[config.mk]
export PLATFORM = asap7
export DESIGN_NAME = pipe_stage_skid
export DESIGN_NICKNAME = d
export VERILOG_FILES = /design/src/rtl/pipe_stage_skid.sv
export SDC_FILE = /design/constraint.sdc
export NUM_CORES = 1
export LEC_CHECK = 0
export BUFFER_PORTS_ARGS = -buffer_cell BUFx2_ASAP7_75t_R
export CORE_MARGIN = 1
export CORE_UTILIZATION = 44
export CORNER = TC
export CTS_CLUSTER_SIZE = 40
export DETAILED_ROUTE_END_ITERATION = 7
export PLACE_DENSITY = 0.67
export SLEW_MARGIN = 40
export SYNTH_ARGS = -nofsm -noshare
export SYNTH_HDL_FRONTEND = slang
export SYNTH_SLANG_ARGS = --single-unit
export TNS_END_PERCENT = 100
[constraint.sdc]
# times in ps, capacitances in fF
create_clock -name clk -period 3100 [get_ports clk]
set_input_delay 0 -clock clk [delete_from_list [all_inputs] [get_ports clk]]
set_output_delay 0 -clock clk [all_outputs]
set_load 5 [all_outputs]
[src/rtl/pipe_stage_skid.sv]
// Two-entry pipeline stage with a skid register and registered in_ready.
// Optional downstream-stall counter enabled by defining PIPE_STAGE_STALL_CNT_EN.
module pipe_stage_skid #(
    parameter int PAYLOAD_W   = 197,
    parameter int CTRL_W      = 4,
    parameter int STALL_CNT_W = 16
) (
    input  logic                   clk,
    input  logic                   rst,
    input  logic                   flush,
    input  logic                   in_valid,
    output logic                   in_ready,
    input  logic [PAYLOAD_W-1:0]   in_payload,
    input  logic [CTRL_W-1:0]      in_ctrl,
    output logic                   out_valid,
    input  logic                   out_ready,
    output logic [PAYLOAD_W-1:0]   out_payload,
    output logic [CTRL_W-1:0]      out_ctrl,
    output logic [STALL_CNT_W-1:0] stall_cnt
);

    localparam int ENTRY_W = PAYLOAD_W + CTRL_W;

    typedef enum logic [1:0] {
        EMPTY = 2'd0,
        ONE   = 2'd1,
        TWO   = 2'd2
    } state_t;

    state_t             state;
    state_t             state_next;
    logic               in_ready_q;
    logic [ENTRY_W-1:0] main_q;
    logic [ENTRY_W-1:0] skid_q;
    logic               in_acc;
    logic               out_acc;
    logic               load_main_in;
    logic               load_skid;
    logic               move_skid;

    // Handshake: a transfer happens on a rising edge where valid and ready are
    // both high; valid never waits on ready, and in_ready comes from a flop only.
    assign in_acc  = in_valid & in_ready_q;
    assign out_acc = out_valid & out_ready;

    always_ff @(posedge clk or posedge rst) begin
        if (rst) begin
            state      <= EMPTY;
            in_ready_q <= 1'b0;
        end else begin
            state      <= state_next;
            in_ready_q <= (state_next != TWO);
        end
    end

    always_comb begin
        state_next   = state;
        load_main_in = 1'b0;
        load_skid    = 1'b0;
        move_skid    = 1'b0;
        if (flush) begin
            state_next = EMPTY;
        end else begin
            case (state)
                EMPTY: begin
                    if (in_acc) begin
                        load_main_in = 1'b1;
                        state_next   = ONE;
                    end
                end
                ONE: begin
                    if (in_acc && out_acc) begin
                        load_main_in = 1'b1;
                    end else if (in_acc) begin
                        load_skid  = 1'b1;
                        state_next = TWO;
                    end else if (out_acc) begin
                        state_next = EMPTY;
                    end
                end
                TWO: begin
                    if (out_acc) begin
                        move_skid  = 1'b1;
                        state_next = ONE;
                    end
                end
                default: state_next = EMPTY;
            endcase
        end
    end

    always_comb begin
        out_valid = (state == ONE) || (state == TWO);
        in_ready  = in_ready_q;
        out_ctrl  = out_valid ? main_q[CTRL_W-1:0] : '0;
    end

    assign out_payload = main_q[ENTRY_W-1:CTRL_W];

    // Entries are not cleared on flush; state alone marks them dead.
    always_ff @(posedge clk or posedge rst) begin
        if (rst) begin
            main_q <= '0;
            skid_q <= '0;
        end else begin
            if (load_main_in) begin
                main_q <= {in_payload, in_ctrl};
            end else if (move_skid) begin
                main_q <= skid_q;
            end
            if (load_skid) begin
                skid_q <= {in_payload, in_ctrl};
            end
        end
    end

`ifdef PIPE_STAGE_STALL_CNT_EN
    logic [STALL_CNT_W-1:0] stall_q;
    localparam logic [STALL_CNT_W-1:0] STALL_ONE = {{(STALL_CNT_W-1){1'b0}}, 1'b1};

    always_ff @(posedge clk or posedge rst) begin
        if (rst) begin
            stall_q <= '0;
        end else if (flush) begin
            stall_q <= '0;
        end else if (out_valid && !out_ready && (stall_q != '1)) begin
            stall_q <= stall_q + STALL_ONE;
        end
    end

    assign stall_cnt = stall_q;
`else
    assign stall_cnt = '0;
`endif

endmodule

### Yosys cells after proc, flatten, opt, wreduce, memory -nomap -nowiden

Cells that the tools add are included.

| cells by class | value |
|---|---|
| mux-type cells | 20 |
| reductions and logical operators | 4 |
| eq/ne operators | 3 |
| bitwise logic cells | 2 |

Operators with widths:

| operator | count |
|---|---|
| two-way mux 201 bit | 2 |
| two-way mux 2 bit | 6 |
| two-way mux 1 bit | 9 |
| one-hot mux 2 bit (3 select lines) | 1 |
| two-way mux 4 bit | 1 |
| AND 1 bit | 2 |
| == test 2 x 1 -> 1 bit, second input constant | 1 |
| == test 2 bit, second input constant | 1 |
| zero test 2 bit | 1 |
| inequality test 2 bit, second input constant | 1 |
| one-hot mux 1 bit (2 select lines) | 1 |
| nonzero test 2 bit | 1 |
| logical AND 1 bit | 1 |
| logical OR 1 bit | 1 |

| word-level totals | value |
|---|---|
| output and inout port bits | 219 |
| bits in registers | 405 |
| logic and storage cells | 33 |
| bits of input ports | 206 |

### Logic depth before layout (Yosys ltp)

Gate-level depths: netlist of run 1.

| depth | value |
|---|---|
| word-level depth | 9 |
| depth in mapped cells | 7 |
| depth with buffers taken out | 4 |

### Worst setup path before layout of run 1

Ideal clock, no wire load.

| timing | value |
|---|---|
| path kind | register -> register |
| from | register state[0] |
| to | register skid_q[10] |
| arrival | 266.5 ps |
| period minus slack after synthesis | 285.3 ps |
| required time | 3081.2 ps |
| library setup time | 18.8 ps |
| stages on the path, launching flop included | 8 |
| path slack | 2814.7 ps |
| buffers on the path | 3 |
| cell sequence | DFFASRHQNx1 -> OR2x6 -> OR5x1 -> BUFx3 -> BUFx6f -> BUFx6f -> NAND2x1 -> OA21x2 |

| on the way | value |
|---|---|
| word-level cells in the longest chain between the ends | 7 |
| elaborated cells between the ends (all ways) | 8 |
| classes of those cells | eq/ne (2); mux (3); bitwise (1); reduce/logical (2) |

RTL lines:

| what | RTL line | text |
|---|---|---|
| start: declaration | 30 | `state_t state;` |
| start signal: assignment | 51 | `state <= state_next;` |
| == test 2 x 1 -> 1 bit / == test 2 bit (equally long branches) | 64, 93 |  |
| logical OR 1 bit | 93 | `out_valid = (state == ONE) \|\| (state == TWO);` |
| AND 1 bit | 44 | `assign out_acc = out_valid & out_ready;` |
| logical AND 1 bit | 72 | `if (in_acc && out_acc) begin` |
| two-way mux 1 bit | 72 |  |
| two-way mux 1 bit * | 64 | `case (state)` |
| two-way mux 1 bit * | 61 | `if (flush) begin` |
| end signal: assignment | 112 | `skid_q <= {in_payload, in_ctrl};` |
| end: declaration | 34 | `logic [ENTRY_W-1:0] skid_q;` |

Mark *: on every way between the ends. The rest lies on a longest branch, timed or not.
A chain may end at the register's enable or synchronous reset.

### Worst setup path after layout of run 1

| timing | value |
|---|---|
| from | register state[0] |
| to | register skid_q[141] |

The elaborated chain is that of the path after synthesis.

==> qor.yml, run 1 <==
end_kind: "flop"
seq_area_frac_synth_pct: 55.2
critPathBufInv: 5
fin_crit_ps: 556
fin_util_pct: 65.5
core_um2: 624
port_buffers: 408
synth_ff_type: "DFFASRHQNx1"
fin_tns_setup_ps: 0
ctsRootBufferMaster: "BUFx8"
grt_first_pass_wirelength_um: 10200
placed_cells_incl_taps: 2525
vias: 24400
fmax_mhz: 1800
clk_latency_ps: 94
cp_data_arrival_time_ps: 627
drive_above_1_share_pct: 52.7
initialDrtViolationCount: 964
rsz0062_at_grt: "false"
synth_warnings: 1
grt.overflow.total: 0
slew_headroom_pct: 48.0
wl_m3_um: 4020
dr.pass1.iters: 5
failed_checks: "hold timing"
grt_max_degree: 149
cp_max_fo: 56
cpMostUsedCell: "BUFx24"
grt_usage_pct: 10.5
die_w_um: 27.1
synthArstFlopShare_pct: 100
instances_no_fill: 3722
grt_pass1_vias: 19200
worstPathRequired_ps: 3172
routed_via_density: 6.56
finalWirelength_um: 7980
die_h_um: 27.1
clockBufferDepth: 3
synth.distinct_cells: 27
crit_slowest_cell: "OR5x1"
syn_avg_cell_area_um2: 0.157
finish.net_count: 3682
cts.sinks: 405
hp-class: "input port to flop"
cpPeakStageDelay_ps: 94
start_util_pct: 44.6
p_leak_nw: 298
post-dp-hpwl_um: 4110
dieArea_um2: 736
synth_cells: 1768
drt-m2-wl_um: 2330
diodes: 0
m4RoutedLength_um: 1230
hold_viol: 50
cts_buffers: 23
start_kind: "flop"
run_status: "complete, but fails checks"
crit_chain: "OR2x6 > OR5x1 > BUFx3 > BUFx10 > BUFx24 > BUFx24 > NAND2x1 > OA21x2 > BUFx2"
clock_skew_ps: 9.69
wire_per_inst_um: 2.14
power_density_nw_per_um2: 1250
rows: 92
tritoncts: "done"
ios: 425
max-cap-violations: 0
gp_congestion: 0.573
fin_crit_sh_pct: 17.9
worst_slew_pin_slew_ps: 166
ys_ff_latch: 405
antenna_left: 0
critical_path.top_delay_family: "buffers and inverters"
path_clk_slew_ps: 18
syn-cell-area_um2: 278
holdWs_ps: -32.6
slew_violations: 0
route.detailed.drc: 0
setup_viol: 0
cts.htree.levels: 1
peakVddDrop_v: 0.000520
area_growth_pct: 46.9
critPathKind: "flop to flop"
==> cell type report <==
class	count	area, um2
Clock inverter	9	0.860
Clock buffer	31	8.09
Tie cell	421	18.4
Timing Repair Buffer	1587	124
Fill cell	2419	215
Tap cell	231	6.74
Sequential cell	405	154
Multi-Input combinational cell	830	87.8
Inverter	208	9.16
==> sequential cells by signal, summed over array words and instances (netlist names) <==
signal	flops
skid_q	201
main_q	201
state	2
in_ready	1
==> per-layer routing <==
metal | share of wire [%] | vias to the layer above | track usage [%]
M7 | 0.025 | - | 0
M6 | 0.050 | 2 | 0
M5 | 4.9 | 3 | 2.88
M4 | 15 | 344 | 3.22
M3 | 50 | 2506 | 20.8
M2 | 29 | 13000 | 24.9
M1 | - | 8600 | -
==> cells by family (layout without fill, tap and decap cells) <==
logic type / Yosys count / count (layout) / synth area share, %
AO/OA/AOI/OAI: 408 / 408 / 18.1
buffers and inverters: 531 / 1835 / 13.2
other: 2 / 421 / 0.0315
AND/OR/NAND/NOR: 420 / 420 / 13.4
XOR/XNOR: 2 / 2 / 0.115
flip-flops: 405 / 405 / 55.2
==> path summary, 6_finish.rpt <==
check / cells after the start / to / start / slack (ps)
min in group asynchronous: 8 / skid_q[80]$_DFFE_PP0P_ / rst / 19
max in group asynchronous: 10 / skid_q[131]$_DFFE_PP0P_ / rst / 2940
hold / removal: 4 / main_q[81]$_DFFE_PP0P_ / in_payload[77] / -33
hold reg to reg: 2 / main_q[167]$_DFFE_PP0P_ / main_q[167]$_DFFE_PP0P_ / 73
setup reg to reg: 9 / skid_q[141]$_DFFE_PP0P_ / state[0]$_DFF_PP0_ / 2544
setup / recovery: 9 / skid_q[141]$_DFFE_PP0P_ / state[0]$_DFF_PP0_ / 2544
==> where the power goes <==
group / leakage [nW] / internal [W] / switching (W)
Sequential: 73.6 / 0.000190 / 0.0000253
Combinational: 211 / 0.0000947 / 0.0000893
Clock: 13.5 / 0.0000560 / 0.0000556
==> through the flow <==
stage	setup WS, ps	area, um2	total power (W)
2_1_floorplan	1972	296	0.000336
3_3_place_gp	2502	307	0.000348
3_5_place_dp	2578	310	0.000351
4_1_cts	2576	356	0.000483
5_1_grt	2535	409	0.000523
6_report	2544	409	0.000511
==> worst register-to-register path, delay by kind of cell (launching register included) <==
kind | cells | stage delay, ps
buffers and inverters | 5 | 250
AND/OR/NAND/NOR | 3 | 179
flip-flops | 1 | 80
AO/OA/AOI/OAI | 1 | 25
==> cell usage after synthesis (2+ instances only) <==
cell type	instances	area [um2]
AOI21x1	3	0.350
NAND2x1	203	17.8
XNOR2x2	2	0.321
DFFASRHQNx1	405	154
BUFx6f	20	2.92
AND2x2	4	0.350
BUFx2	269	19.6
AND3x1	2	0.175
BUFx3	21	1.84
BUFx4f	2	0.233
NOR2x1	204	17.8
AO21x1	3	0.262
BUFx12f	11	2.89
INVx1	207	9.05
OA21x2	202	20.6
AO221x1	199	29.0
==> cells in the final DEF, fill, tap and decap left out, types with 2 or more instances in the layout <==
master,n
AND2x2,4
AND3x1,2
AO21x1,3
AO221x1,199
AOI21x1,3
BUFx10,5
BUFx12f,2
BUFx16f,30
BUFx2,1548
BUFx24,11
BUFx3,2
BUFx4,5
BUFx6f,6
BUFx8,7
DFFASRHQNx1,405
INVx1,206
INVx3,2
INVx4,4
INVx6,3
NAND2x1,203
NOR2x1,204
OA21x2,202
TIEHIx1,405
TIELOx1,16
XNOR2x2,2
==> what timing repair did <==
| action | CTS | global route |
|---|---|---|
| hold endpoints to repair | 469 | 426 |
| hold buffers | 516 | 622 |
| setup buffers | 0 | 0 |
| setup endpoints to repair | 0 | 0 |
Power figures use the tool's default switching activity.
==> inputs of run 2 (changes only) <==
--- a/config.mk
+++ b/config.mk
@@ -11,7 +11,7 @@
 export CORNER = TC
 export CTS_CLUSTER_SIZE = 40
 export DETAILED_ROUTE_END_ITERATION = 7
-export PLACE_DENSITY = 0.67
+export PLACE_DENSITY = 0.7
 export SLEW_MARGIN = 40
 export SYNTH_ARGS = -nofsm -noshare
 export SYNTH_HDL_FRONTEND = slang
==> constraint.sdc (replaced) <==
# times in ps, capacitances in fF
create_clock -name clk -period 500 [get_ports clk]
set_input_delay 0 -clock clk [delete_from_list [all_inputs] [get_ports clk]]
set_output_delay 0 -clock clk [all_outputs]
set_load 5 [all_outputs]
==> run 2 against run 1 <==
Compared with the run above:
- the flow still finishes with violations (hold timing)
- critical path depth down 3
- total power grew to 6.2 times the previous value
- sequential share of layout area is 0.48 points higher
- global-route usage hardly changed
- sequential cell count stayed put
- register-to-register slack got worse by 2500 ps
- core utilization decreased by 0.82 points
- die area unchanged
- maximum frequency rose by 28%
- worst hold slack better by 1.4 ps
- largest cell class unchanged
- largest power group unchanged
==> qor.yml, run 2 (synthesized netlist as in run 1, its figures left out) <==
run_status: "complete, but fails checks"  # unchanged
failed_checks: "hold timing"  # unchanged
ctsRootBufferMaster: "BUFx8"  # unchanged
rows: 92  # unchanged
instances_no_fill: 3716  # was 3722
grt_max_degree: 202  # was 149
hold_viol: 39  # was 50
post-cts-setup-buffer-count: 0  # unchanged
grt_pass1_vias: 19100  # was 19200
wire_per_inst_um: 2.21  # was 2.14 um
mostFrequentLayoutCells: "BUFx2, DFFASRHQNx1, TIEHIx1"  # unchanged
worstPathRequired_ps: 569  # was 3172 ps
clk_latency_ps: 93  # was 94 ps
fin_tns_setup_ps: 0  # unchanged
cts.htree.levels: 1  # unchanged
die_w_um: 27.1  # unchanged
fin_ws_ps: 67.0  # was 2544 ps
rsz0062_at_grt: "false"  # unchanged
hp-class: "input port to flop"  # unchanged
dr.pass1.iters: 5  # unchanged
p_int_w: 0.00210  # was 0.000341 W
seqPwrFrac_pct: 42.4  # was 42.1%
grt_usage_pct: 10.5  # about the same
gp_congestion: 0.568  # was 0.573
fin_crit_ps: 433  # was 556 ps
grt.overflow.total: 0  # unchanged
slew_headroom_pct: 38.5  # was 48.0%
post-place-ws_ps: 152  # was 2578 ps
holdWs_ps: -31.2  # was -32.6 ps
worst_slew_pin_slew_ps: 197  # was 166 ps
area_growth_pct: 45.1  # was 46.9%
start_util_pct: 44.6  # unchanged
start_kind: "flop"  # unchanged
max-cap-violations: 0  # unchanged
cp_max_fo: 83  # was 56
power_density_nw_per_um2: 7820  # was 1250 nW/um2
ios: 425  # unchanged
peakVddDrop_v: 0.00307  # was 0.000520 V
net-switching-power_w: 0.00105  # was 0.000170 W
clockBufferDepth: 3  # unchanged
path_clk_slew_ps: 17  # was 18 ps
swShare_pct: 33.4  # was 33.3%
fmax_mhz: 2310  # was 1800 MHz
vias: 24700  # was 24400
routed_via_density: 6.64  # was 6.56
end_kind: "flop"  # unchanged
p_leak_nw: 283  # was 298 nW
clock_skew_ps: 8.14  # was 9.69 ps
cts_buffers: 23  # unchanged
core_um2: 624  # unchanged
final_common_cell: "BUFx2"  # unchanged
cts.sinks: 405  # unchanged
drive_above_1_share_pct: 52.6  # was 52.7%
power_frac_clock_pct: 21.6  # was 21.8%
finalWirelength_um: 8210  # was 7980 um
post-dp-hpwl_um: 4190  # was 4110 um
fin_crit_sh_pct: 86.6  # was 17.9%
setup_viol: 0  # unchanged
placed_cells_incl_taps: 2534  # was 2525
port_buffers: 408  # unchanged
diodes: 0  # unchanged
route.detailed.drc: 0  # unchanged
dieArea_um2: 736  # unchanged
critPathKind: "flop to flop"  # unchanged
die_h_um: 27.1  # unchanged
p_comb_share_pct: 35.9  # was 36.0%
antenna_left: 0  # unchanged
finish.net_count: 3677  # was 3682
top_regs: "main_q: 201 flops, skid_q: 201 flops, state: 2 flops"  # unchanged
cp_data_arrival_time_ps: 502  # was 627 ps
slew_violations: 0  # unchanged
tritoncts: "done"  # unchanged
grt_first_pass_wirelength_um: 10200  # about the same
fin_util_pct: 64.7  # was 65.5%
initialDrtViolationCount: 1079  # was 964
-- run 2: cell count changes in the layout (fill, tap and decap cells not counted), moves of 3 or more --
cell     before  now
INVx4         4    1
BUFx24       11    5
BUFx16f      30   20
BUFx3         2   19
BUFx4         5    0
-- run 2: power groups by stage --
stage / clock network, W / logic (W) / registers [W]
floorplan: 0 / 0.000733 / 0.00134
global placement: 0 / 0.000815 / 0.00134
detailed placement: 0 / 0.000823 / 0.00135
CTS: 0.000685 / 0.000976 / 0.00133
global route: 0.000711 / 0.00117 / 0.00135
finish: 0.000683 / 0.00113 / 0.00134
-- run 2: path summary, 6_finish.rpt --
| check | endpoint | cells after the start | start | slack, ps |
|---|---|---|---|---|
| worst max-delay path | main_q[166]$_DFFE_PP0P_ | 6 | state[0]$_DFF_PP0_ | 67 |
| worst max register to register | main_q[166]$_DFFE_PP0P_ | 6 | state[0]$_DFF_PP0_ | 67 |
| worst min register to register | main_q[141]$_DFFE_PP0P_ | 2 | main_q[141]$_DFFE_PP0P_ | 72 |
| max in group asynchronous | skid_q[37]$_DFFE_PP0P_ | 11 | rst | 256 |
| worst min-delay path | main_q[159]$_DFFE_PP0P_ | 4 | in_payload[155] | -31 |
| min in group asynchronous | skid_q[44]$_DFFE_PP0P_ | 7 | rst | 10 |
-- run 2: per-stage QoR --
| step | power (W) | cell area [um2] |
|---|---|---|
| floorplan | 0.00207 | 296 |
| global placement | 0.00216 | 309 |
| detailed placement | 0.00217 | 309 |
| CTS | 0.00299 | 356 |
| global route | 0.00323 | 403 |
| finish | 0.00315 | 403 |
-- run 2: final cells by class --
type / count / area [um2]
inverters: 208 / 9.26
clock buffers: 33 / 8.24
tie cells: 421 / 18.4
multi-input cells: 830 / 87.8
repair buffers: 1582 / 119
clock inverters: 6 / 0.496
fillers: 2311 / 220
flip-flops and latches: 405 / 154
well taps: 231 / 6.74
-- run 2: critical path, cell delays in order, from the launching register on --
cell	delay, ps
DFFASRHQNx1	77
OR2x6	35
AND5x2	44
BUFx10	30
BUFx24	38
BUFx24	56
AO221x1	46
-- run 2: timing repair --
action | CTS | global route
gates resized for setup | 0 | 0
hold endpoints to repair | 511 | 473
setup endpoints to repair | 0 | 0
hold buffers | 516 | 621
-- run 2: routing by layer --
layer	GRT usage (%)	wire length (um)
M2	24.9	2260
M3	20.4	4130
M4	3.56	1440
M5	3.13	369
M6	0	1
M7	0	4
